## config.mk

```make
export PLATFORM = ihp-sg13g2
export DESIGN_NAME = maze_engine_param
export DESIGN_NICKNAME = d
export VERILOG_FILES = /design/src/rtl/maze_engine_param.sv
export SDC_FILE = /design/constraint.sdc
export NUM_CORES = 1
export LEC_CHECK = 0
export ABC_AREA = 1
export BUFFER_PORTS_ARGS = -buffer_cell sg13g2_buf_2
export CORE_ASPECT_RATIO = 0.5
export CORE_MARGIN = 24
export CORE_UTILIZATION = 52
export CTS_BUF_LIST = sg13g2_buf_16
export CTS_CLUSTER_DIAMETER = 50
export CTS_CLUSTER_SIZE = 7
export DETAILED_ROUTE_END_ITERATION = 8
export GPL_TIMING_DRIVEN = 0
export PLACE_DENSITY = 0.79
export SLEW_MARGIN = 20
export SYNTH_ARGS = -nofsm -noshare
export SYNTH_HDL_FRONTEND = slang
export SYNTH_SLANG_ARGS = --single-unit
```

## constraint.sdc

```tcl
create_clock -name CLK -period 10.1 [get_ports CLK]
set_input_delay 1.515 -clock CLK [delete_from_list [all_inputs] [get_ports CLK]]
set_output_delay 1.515 -clock CLK [all_outputs]
set_load 0.05 [all_outputs]
```

## src/rtl/maze_engine_param.sv

```systemverilog
// Maze game core: player position, rate-limited wall-checked moves, win/fail detection
// and a per-pixel renderer for the OLED mux (one CLK of render latency).
module maze_engine_param #(
  parameter int          GRID_W     = 18,
  parameter int          GRID_H     = 11,
  parameter int          CELL_PX    = 5,
  parameter int          ORIGIN_X   = 3,
  parameter int          ORIGIN_Y   = 4,
  parameter int          MOVE_LIMIT = 255,
  parameter logic [15:0] WALL_RGB   = 16'hFFFF,
  parameter logic [15:0] PATH_RGB   = 16'h0000,
  parameter logic [15:0] PLAYER_RGB = 16'hF800,
  parameter logic [15:0] GOAL_RGB   = 16'h07E0,
  localparam int NCELL = GRID_W * GRID_H,
  localparam int IDXW  = (NCELL > 1) ? $clog2(NCELL) : 1,
  localparam int RW    = (GRID_H > 1) ? $clog2(GRID_H) : 1,
  localparam int CW    = (GRID_W > 1) ? $clog2(GRID_W) : 1
) (
  input  logic             CLK,
  input  logic             RESET,
  input  logic             tick,
  input  logic             btn_up,
  input  logic             btn_down,
  input  logic             btn_left,
  input  logic             btn_right,
  input  logic             btn_centre,
  input  logic             pausesw,
  input  logic [NCELL-1:0] maze_walls,
  input  logic [IDXW-1:0]  start_cell,
  input  logic [IDXW-1:0]  goal_cell,
  input  logic [2:0]       curr_colour,
  input  logic [6:0]       x,
  input  logic [5:0]       y,
  output logic [15:0]      oled_data,
  output logic [IDXW-1:0]  player_cell,
  output logic [15:0]      move_count,
  output logic [2:0]       state,
  output logic [2:0]       wire_to_cut
);

  typedef enum logic [2:0] {
    S_IDLE   = 3'd0,
    S_PLAY   = 3'd1,
    S_PAUSED = 3'd2,
    S_WON    = 3'd3,
    S_FAILED = 3'd4
  } state_t;

  state_t          state_q, state_d;
  logic [IDXW-1:0] player_q, player_d;
  logic [15:0]     count_q, count_d;
  logic [2:0]      wire_q, wire_d;
  logic            blink_q;
  logic [15:0]     oled_q, pix_d;

  logic [RW-1:0]   p_row, t_row;
  logic [CW-1:0]   p_col, t_col;
  logic            dir_valid, at_edge, move_ok;
  logic [IDXW-1:0] tgt_idx;
  logic [15:0]     count_inc;

  // Move decode: only the highest-priority pressed direction is considered.
  always_comb begin
    p_row     = RW'(32'(player_q) / 32'(GRID_W));
    p_col     = CW'(32'(player_q) % 32'(GRID_W));
    t_row     = p_row;
    t_col     = p_col;
    dir_valid = 1'b1;
    at_edge   = 1'b0;
    if (btn_up) begin
      at_edge = (p_row == '0);
      t_row   = p_row - RW'(1);
    end else if (btn_down) begin
      at_edge = (p_row == RW'(GRID_H - 1));
      t_row   = p_row + RW'(1);
    end else if (btn_left) begin
      at_edge = (p_col == '0);
      t_col   = p_col - CW'(1);
    end else if (btn_right) begin
      at_edge = (p_col == CW'(GRID_W - 1));
      t_col   = p_col + CW'(1);
    end else begin
      dir_valid = 1'b0;
    end
    tgt_idx   = IDXW'(32'(t_row) * 32'(GRID_W) + 32'(t_col));
    move_ok   = dir_valid && !at_edge && !maze_walls[tgt_idx];
    count_inc = (count_q == 16'hFFFF) ? count_q : count_q + 16'd1;
  end

  always_ff @(posedge CLK or posedge RESET) begin
    if (RESET) begin
      state_q  <= S_IDLE;
      player_q <= '0;
      count_q  <= '0;
      wire_q   <= '0;
      blink_q  <= 1'b0;
      oled_q   <= PATH_RGB;
    end else begin
      state_q  <= state_d;
      player_q <= player_d;
      count_q  <= count_d;
      wire_q   <= wire_d;
      oled_q   <= pix_d;
      if (tick) begin
        blink_q <= ~blink_q;
      end
    end
  end

  always_comb begin
    state_d  = state_q;
    player_d = player_q;
    count_d  = count_q;
    wire_d   = wire_q;
    case (state_q)
      S_IDLE: begin
        player_d = start_cell;
        if (tick && btn_centre) begin
          state_d = S_PLAY;
          count_d = '0;
        end
      end
      S_PLAY: begin
        // Pause wins over a move requested in the same cycle.
        if (pausesw) begin
          state_d = S_PAUSED;
        end else if (tick && move_ok) begin
          player_d = tgt_idx;
          count_d  = count_inc;
          if (tgt_idx == goal_cell) begin
            state_d = S_WON;
            wire_d  = curr_colour;
          end else if (count_inc >= 16'(MOVE_LIMIT)) begin
            state_d = S_FAILED;
          end
        end
      end
      S_PAUSED: begin
        if (!pausesw) begin
          state_d = S_PLAY;
        end
      end
      S_WON, S_FAILED: begin
        if (tick && btn_centre) begin
          state_d = S_IDLE;
          wire_d  = '0;
        end
      end
      default: state_d = S_IDLE;
    endcase
  end

  logic [31:0]     rx, ry;
  logic            in_grid;
  logic [RW-1:0]   r_row;
  logic [CW-1:0]   r_col;
  logic [IDXW-1:0] r_idx;

  always_comb begin
    rx      = 32'(x) - 32'(ORIGIN_X);
    ry      = 32'(y) - 32'(ORIGIN_Y);
    in_grid = (32'(x) >= 32'(ORIGIN_X)) && (32'(y) >= 32'(ORIGIN_Y)) &&
              (rx / 32'(CELL_PX) < 32'(GRID_W)) && (ry / 32'(CELL_PX) < 32'(GRID_H));
    r_col   = CW'(rx / 32'(CELL_PX));
    r_row   = RW'(ry / 32'(CELL_PX));
    r_idx   = IDXW'(32'(r_row) * 32'(GRID_W) + 32'(r_col));
    pix_d   = PATH_RGB;
    if (in_grid) begin
      if (r_idx == player_q) begin
        pix_d = (state_q == S_FAILED && !blink_q) ? PATH_RGB : PLAYER_RGB;
      end else if (r_idx == goal_cell) begin
        pix_d = GOAL_RGB;
      end else if (maze_walls[r_idx]) begin
        pix_d = WALL_RGB;
      end
    end
  end

  assign oled_data   = oled_q;
  assign player_cell = player_q;
  assign move_count  = count_q;
  assign state       = state_q;
  assign wire_to_cut = wire_q;

endmodule

```

* Word level (Yosys, flattened, before mapping)
Cells that the tools add are included.
** Storage, ports and cells
- Register bits after elaboration :: 47
** Operators by class
- Multipliers :: 2
- Div/mod/pow operators :: 4
- Add/subtract/negate cells :: 9
- Bitwise gates (word level) :: 1
- Order comparisons :: 7
- Mux-type cells :: 43
- Eq/ne operators :: 18
- Reductions and logical operators :: 21
** Operators by type and width (count)
- 16-bit two-way mux :: 9
- 32-bit by 3-bit divider with 32-bit output, second input constant :: 2
- 8-bit by 5-bit divider with 32-bit output, second input constant :: 1
- 32-bit by 4-bit less-than comparator with 1-bit output, second input constant :: 1
- 32-bit by 5-bit less-than comparator with 1-bit output, second input constant :: 1
- 8-bit by 5-bit modulo with 32-bit output, second input constant :: 1
- 16-bit one-hot mux with 2 select lines :: 1
- 3-bit two-way mux :: 10
- 8-bit == test :: 3
- 5-bit two-way mux :: 4
- 8-bit by 9-bit less-than comparator with 1-bit output, second input constant :: 2
- 16-bit by 1-bit adder with 16-bit output, second input constant :: 1
- 8-bit by 5-bit adder with 8-bit output :: 2
- 1-bit binary-select mux with 8-bit select :: 2
- 16-bit == test, second input constant :: 1
- 16-bit by 8-bit greater-or-equal comparator with 1-bit output, second input constant :: 1
- 8-bit two-way mux :: 2
- 8-bit one-hot mux with 2 select lines :: 1
- 4-bit by 4-bit multiplier with 7-bit output, second input constant :: 2
- 2-bit != test, second input constant :: 6
- 3-bit one-hot mux with 4 select lines :: 1
- 1-bit two-way mux :: 10
- 5-bit AND reduction :: 2
- 1-bit logical AND :: 8
- other kinds (26) :: 31

* Longest topological paths before layout
Gate-level depths: netlist (run 1).
- Depth after elaboration :: 15
- Mapped depth :: 48

* Worst setup path after synthesis (run 1)
No wires, ideal clock.
- Kind :: input to register
- Start :: input x[1]
- End :: register oled_q[10], in the netlist oled_data[10]
- Required time :: 9.982 ns
- Library setup time :: 0.118 ns
- Buffers on the path :: 2
- Data arrival time :: 4.196 ns
- Cell stages on the path :: 36
- Setup slack :: 5.786 ns
- Cell sequence :: nand2_1 nand3_1 nor2_1 nand3_1 nand2b_1 inv_1 nand2_1 o21ai_1 nand2b_1 nand2b_1 nand2_1 nand2_1 nand2_1 o21ai_1 nand3_1 nand2_1 xnor2_1 o21ai_1 nand2_1 nand2_1 nand2_1 nand2b_1 nand2_1 buf_2 buf_1 mux2_1 a22oi_1 nand2_1 nand3_1 nand2_1 o21ai_1 nand3_1 a21oi_1 nor2_1 nor2_1 nor2_1
** On the way
- Longest elaborated chain between the ends :: 9
** Ends and longest elaborated chain
- from (decl) :: RTL line 32 : input logic [6:0] x,
- 7-bit by 2-bit subtractor with 8-bit output :: RTL line 160 : rx = 32'(x) - 32'(ORIGIN_X);
- 32-bit by 3-bit divider with 32-bit output :: RTL line 163, 164
- 8-bit by 5-bit adder with 8-bit output :: RTL line 166 : r_idx = IDXW'(32'(r_row) * 32'(GRID_W) + 32'(r_col));
- 1-bit binary-select mux with 8-bit select :: RTL line 173 : end else if (maze_walls[r_idx]) begin
- 1-bit two-way mux (not written as such) :: RTL line 173
- 16-bit two-way mux :: RTL line 173
- 16-bit two-way mux :: RTL line 171 : end else if (r_idx == goal_cell) begin
- 16-bit two-way mux :: RTL line 169 : if (r_idx == player_q) begin
- 16-bit two-way mux (*) :: RTL line 168 : if (in_grid) begin
- via pix_d[10] :: RTL line 54 : logic [15:0] oled_q, pix_d;
- to (signal assigned) :: RTL line 103 : oled_q <= pix_d;
- to (decl) :: RTL line 54
Mark *: on every way through the listed nets, which the timed path passes. The rest lies on a longest branch. The select of a mux whose other input is x is not followed.
A chain may end at the register's enable or synchronous reset.

* Worst setup path after layout (run 1)
- Start :: input x[1]
- End :: register oled_q[14], in the netlist oled_data[14]
** On the way
- Longest elaborated chain between the ends :: 9
** Ends and longest elaborated chain (RTL line)
- 7-bit by 2-bit subtractor with 8-bit output :: 160
- 32-bit by 3-bit divider with 32-bit output :: 163, 164
- 8-bit by 5-bit adder with 8-bit output :: 166
- 1-bit binary-select mux with 8-bit select :: 173
- 1-bit two-way mux (not written as such) :: 173
- 16-bit two-way mux :: 173
- 16-bit two-way mux :: 171
- 16-bit two-way mux :: 169
- 16-bit two-way mux (*) :: 168
Every way passes the cells marked *; elsewhere a longest branch is shown, timed or not. The select of a mux whose other input is x is not followed.

==> flow_summary_export.csv, run 1 <==
group,metric,value,unit
drt,wl,57480,um
finish,final_layout_size_suffix_gt1_share,18.51,%
drt,highest_layer,"Metal5",
grt,overflow,0,
timing,final.setup.tns,0,ps
timing,fmax,0.1764,GHz
drt,vias,12700,
drt,drt_first_pass_iters,5,
drt,metal2_length,25720,um
yosys,yosys.cell_types.count,32,
finish,fillCellCount,1605,
setup_path,cp.required,10140,ps
floorplanning,dieArea,47230,um^2
timing,fin_skew,2.475,ps
clock_tree,root_buffer,"buf_16",
yosys,ys_seq_area_share,11.48,%
drt,wl_per_cell,29.39,um
timing,drv_fanout,0,
clock_tree,cts.path.max_buffers,2,
setup_path,reg2reg_depth,46,
min_path,worst_hold_path.num_cells,2,
placement,portBuffers,282,
drt,wl_metal3,21140,um
timing,rsz0062_at_grt,"false",
clock_tree,ctsResizeCount,0,
clock_tree,tritoncts,"built",
yosys,ys_ff_latch,34,
yosys,synthCells,1565,
clock_tree,clk_pin_slew,20,ps
placement,gp_congestion,0.6265,
drt,drtIter0Drc,1543,
min_path,hold_path_class,"flip-flop to flip-flop",
floorplanning,fp-row-count,30,
status,outcome,"complete, no violations",
timing,fin_crit,5670,ps
timing,finalSetupViolations,0,
floorplanning,io_pins,285,
placement,place_hpwl,49160,um
floorplanning,core,26780,um^2
setup_path,cp.arrival,5710,ps
setup_path,worstPathMaxFanout,8,
setup_path,cp_num_buf_inv,8,
drt,postRouteAntennaNets,0,
yosys,syn-num-nets,1804,
clock_tree,cts-hold-fix-buffers,0,
yosys,synth_warnings,1,
flow_run,cap_violations,0,
clock_tree,post-cts-setup-buffer-count,0,
drt,drc,0,
drt,via_per_inst,6.492,
timing,finalHoldViolations,0,
clock_tree,numCtsBuffers,9,
grt,grt_pass1_vias,11650,
yosys,synth_area,14520,um^2
grt,antenna_found_initial,0,
finish,final_nets,2191,
clock_tree,clock-sinks,34,
setup_path,worstSetupEndpointType,"flip-flop",
grt,grt_pass1_wl,84250,um
setup_path,worstSetupStartpointType,"input port",
yosys,synth.avg_cell_area,9.275,um^2
setup_path,cpMaxStageDelayCell,"buf_1",
timing,worst_pin_slew,580.8,ps
timing,relSlewSlack,76.84,%
setup_path,path_class,"input port to flip-flop",
floorplanning,die_w,284.3,um
grt,grt_max_degree,9,
finish,area_growth,25.36,%
floorplanning,die_h,166.1,um
timing,slew_viol_final,0,
floorplanning,start_util,54.20,%
grt,groute.usage.overall,15.23,%
drt,wl_metal4,9116,um
setup_path,path_delay_family,"simple AND/OR/NAND/NOR gates",
setup_path,cp.depth,38,
floorplanning,nWellTaps,0,
clock_tree,htreeDepth,3,
setup_path,cpMostUsedCell,"nand2_1",
timing,fin_crit_sh,56.14,%
setup_path,max_stage_delay,290,ps
finish,diodes,0,
clock_tree,clk_latency,160,ps
==> through the flow <==
step	utilization [%]	hold WS [ps]	setup WS [ps]	instance area, um^2	instances
floorplan	-	253.5	5786	14520	1565
global placement	63.75	268.9	4910	17070	1847
detailed placement	66.30	281.3	4449	17760	1941
CTS	67.95	288.2	4589	18200	1956
global route	67.95	302.6	4105	18200	1956
finish	67.95	282.2	4430	18200	1956
==> sequential cells by signal (all words and copies together), names as in the netlist <==
register     cells
blink_q          1
move_count      16
oled_data        3
player_cell      8
state            3
wire_to_cut      3
==> Yosys cell counts <==
cell	count	area share, %
nand2_1	395	20
o21ai_1	233	15
inv_1	187	7.0
nand3_1	147	9.2
a21oi_1	134	8.4
nor2_1	91	4.6
buf_1	88	4.4
nand2b_1	61	3.8
xnor2_1	37	3.7
dfrbpq_1	34	11
nand2_2	32	2.4
buf_2	16	1.0
nand4_1	14	1.1
nor3_1	13	0.81
a22oi_1	12	0.90
mux2_1	11	1.4
xor2_1	10	1.0
a21oi_2	6	0.60
and2_1	5	0.31
buf_8	5	0.81
nor4_1	5	0.38
a21o_1	4	0.35
inv_4	4	0.30
nand3b_1	4	0.35
nor2_2	3	0.23
nor2b_1	3	0.19
nor2b_2	3	0.26
a221oi_1	2	0.20
and3_1	2	0.18
or2_1	2	0.13
buf_16	1	0.31
inv_2	1	0.050
==> placed cells by master, fill, tap and decap left out, drive strengths merged <==
master / instances
buf: 495
nand2: 427
o21ai: 233
inv: 198
nand3: 147
a21oi: 140
nor2: 94
nand2b: 61
xnor2: 37
dfrbpq: 34
nand4: 14
nor3: 13
a22oi: 12
mux2: 11
xor2: 10
nor2b: 6
nor4: 5
and2: 5
nand3b: 4
a21o: 4
or2: 2
a221oi: 2
and3: 2
==> per-layer routing <==
metal	global-route usage, %	vias to the layer above
Metal3	20.72	1222
Metal4	3.633	137
Metal1	-	5871
Metal2	37.77	5469
Metal5	0.8682	-
==> tightest hold or removal path: cells and delay by family, from the launching register on <==
family | cells | cell delay (ps)
compound gates | 1 | 40
simple gates | 1 | 40
flops | 1 | 170
==> path summary, 6_finish.rpt <==
kind | to | from | slack (ps)
min in group asynchronous | wire_to_cut[1] | RESET | 1620
max in group asynchronous | move_count[12] | RESET | 7900
hold reg to reg | wire_to_cut[0] | wire_to_cut[0] | 280
hold / removal | wire_to_cut[0] | wire_to_cut[0] | 280
setup / recovery | oled_data[14] | x[1] | 4430
setup reg to reg | move_count[3] | player_cell[5] | 5300
==> cell families after synthesis <==
family	Yosys count	synth area share, %
AO/OA/AOI/OAI	391	24.99
buffers and inverters	302	13.89
XOR/XNOR	47	4.700
multiplexers	11	1.375
AND/OR/NAND/NOR	780	43.58
flip-flops	34	11.48
==> final cells by class <==
type | count | area [um^2] | share of cell area (%)
plain buffers | 110 | 947.1 | 5.205
clock buffers | 9 | 408.2 | 2.243
clock inverters | 6 | 32.66 | 0.1795
inverters | 192 | 1069 | 5.873
multi-input cells | 1229 | 10830 | 59.54
flip-flops and latches | 34 | 1666 | 9.153
repair buffers | 376 | 3241 | 17.81
Power of run 1 is not shown: default switching activity piles up to over one toggle a cycle in this logic, so the estimate is an artifact.
==> run 2: changes to the inputs <==
ABC_AREA = 0   (was 1)
PLACE_DENSITY = 0.8   (was 0.79)
clock period = 4.9 ns   (was 10.1 ns; I/O delays follow)
==> run 2 against run 1 <==
Against the previous run:
- die area up 10%
- flip-flop and latch count unchanged
- sequential share of layout area is 0.82 points lower
- non-clock buffer count increased by 48
- hold slack improved by 1.3 ps
- via count is 12% lower
- cell count shrank 20%
- critical path depth fell by 8
- final area grew 9.8%
==> flow_summary_export.csv, run 2 <==
group,metric,value,unit
drt,drc,0,
setup_path,worstSetupStartpointType,"flip-flop",
drt,via_per_inst,7.122,
finish,final_layout_size_suffix_gt1_share,23.20,%
drt,vias,11200,
timing,finalHoldViolations,0,
placement,place_hpwl,47080,um
setup_path,cp.arrival,4720,ps
setup_path,worstPathMaxFanout,8,
finish,final_nets,1808,
status,outcome,"complete, no violations",
finish,largest_reg_flops,16,
grt,groute.usage.overall,13.15,%
timing,relSlewSlack,82.78,%
clock_tree,root_buffer,"buf_16",
yosys,synthCells,1200,
clock_tree,clk_pin_slew,20,ps
timing,final.setup.tns,0,ps
yosys,synth_top_area_cell,"mux4_1",
yosys,syn-num-nets,1439,
grt,grt_max_degree,9,
floorplanning,fp-row-count,32,
yosys,yosys.cell_types.count,37,
drt,drt_first_pass_iters,5,
yosys,synth_top_area_share,19.73,%
yosys,ys_seq_area_share,10.15,%
timing,slew_viol_final,0,
yosys,ys_ff_latch,34,
timing,fin_skew,4.180,ps
timing,drv_fanout,0,
floorplanning,die_h,173.6,um
min_path,hold_path_class,"flip-flop to flip-flop",
drt,wl_metal4,4594,um
finish,layout_commonest_cell,"buf_2",
drt,wl_metal3,21670,um
setup_path,worstSetupEndpointType,"flip-flop",
setup_path,cpMostUsedCell,"buf_2",
yosys,synth_area_leaders,"mux4_1 20%, mux2_1 12%, dfrbpq_1 10%, buf_1 5.0%, o21ai_1 4.9%",
setup_path,path_class,"flip-flop to flip-flop",
setup_path,cp.required,4900,ps
clock_tree,cts.path.max_buffers,2,
yosys,ys.flop_type,"dfrbpq_1",
drt,postRouteAntennaNets,0,
placement,gp_congestion,0.6083,
drt,wl_per_cell,34.69,um
yosys,synth_warnings,1,
yosys,synth_area,16420,um^2
drt,drtIter0Drc,1220,
flow_run,cap_violations,0,
floorplanning,die_w,299.3,um
timing,fin_crit_sh,96.32,%
setup_path,cpMaxStageDelayCell,"a221oi_1",
setup_path,reg2reg_depth,30,
floorplanning,core,30370,um^2
setup_path,path_delay_family,"buffers and inverters",
clock_tree,clk_latency,160,ps
clock_tree,cts-hold-fix-buffers,0,
finish,layout_common_cells,"305 x buf_2, 193 x buf_1, 112 x mux2_1",
grt,overflow,0,
timing,fin_crit,4720,ps
placement,dpl.cell_count,1550,
finish,area_growth,21.71,%
timing,fmax,0.2119,GHz
grt,grt_pass1_wl,79830,um
setup_path,max_stage_delay,270,ps
timing,finalSetupViolations,0,
clock_tree,htreeDepth,3,
floorplanning,start_util,54.06,%
drt,metal2_length,28220,um
setup_path,cp_num_buf_inv,15,
finish,diodes,0,
min_path,worst_hold_path.num_cells,1,
floorplanning,io_pins,285,
grt,antenna_found_initial,0,
grt,grt_pass1_vias,10590,
clock_tree,tritoncts,"built",
clock_tree,clock-sinks,34,
finish,layout.cells.non_filler,1573,
timing,worst_pin_slew,431.7,ps
setup_path,cp.depth,30,
yosys,synth.avg_cell_area,13.68,um^2
floorplanning,dieArea,51970,um^2
drt,wl,54570,um
floorplanning,nWellTaps,0,
placement,portBuffers,269,
clock_tree,numCtsBuffers,9,
yosys,synth_common_cells,"112 x buf_1, 112 x mux2_1, 89 x o21ai_1, 85 x mux4_1, 81 x nand2_1",
## run 2: cell count changes after synthesis, moves of 50 or more
cell / delta
o21ai_1: -144
a21oi_1: -67
nand2_1: -314
inv_1: -124
nand3_1: -111
mux4_1: +85
mux2_1: +101
a221oi_1: +50
## run 2: area by class of cell
class / instances / area (um^2)
multi-input combinational: 926 / 12650
buffer: 176 / 1758
clock buffer: 9 / 408.2
inverter: 64 / 350.2
timing repair buffer: 358 / 3112
clock inverter: 6 / 32.66
sequential: 34 / 1666
fill: 1602 / 10390
## run 2: cells by family after synthesis
logic type	Yosys count	synth area share, %
mux	197	32.11
compound gates	258	16.85
flops	34	10.15
xor+xnor	65	5.747
buf+inv	240	12.84
simple gates	406	22.30
## run 2: layer usage
metal	vias up	global-route usage [%]	part of all wire, %
Metal4	14	0.7619	8.4
Metal1	5198	-	-
Metal5	-	0	0.14
Metal3	730	18.59	40
Metal2	5261	35.06	52
## run 2: worst paths after layout
path / start / to / slack (ps)
max: player_cell[4] / move_count[7] / 180
min: blink_q / blink_q / 280
max reg2reg: player_cell[4] / move_count[7] / 180
min reg2reg: blink_q / blink_q / 280
max in group asynchronous: RESET / oled_data[14] / 3510
min in group asynchronous: RESET / move_count[13] / 990
## run 2: per-stage QoR
| step | worst slack [ps] | hold WS (ps) | instance area (um^2) | util [%] |
|---|---|---|---|---|
| after global placement | 703.9 | 266.7 | 18860 | 62.10 |
| after CTS | 61.97 | 282.6 | 19920 | 65.59 |
| after floorplan | 1348 | 255.6 | 16420 | - |
| final | 180.3 | 283.5 | 19980 | 65.80 |
| after detailed placement | -592.1 | 273.9 | 19440 | 64.04 |
| after global routing | -1.771 | 291.8 | 19980 | 65.80 |
## run 2: timing repair
action	4_1_cts	5_1_grt
pin swaps	3	4
resized for setup	3	8
setup buffers	3	5
endpoints found under the setup margin	28	25
Power of run 2 is left out for the same reason.
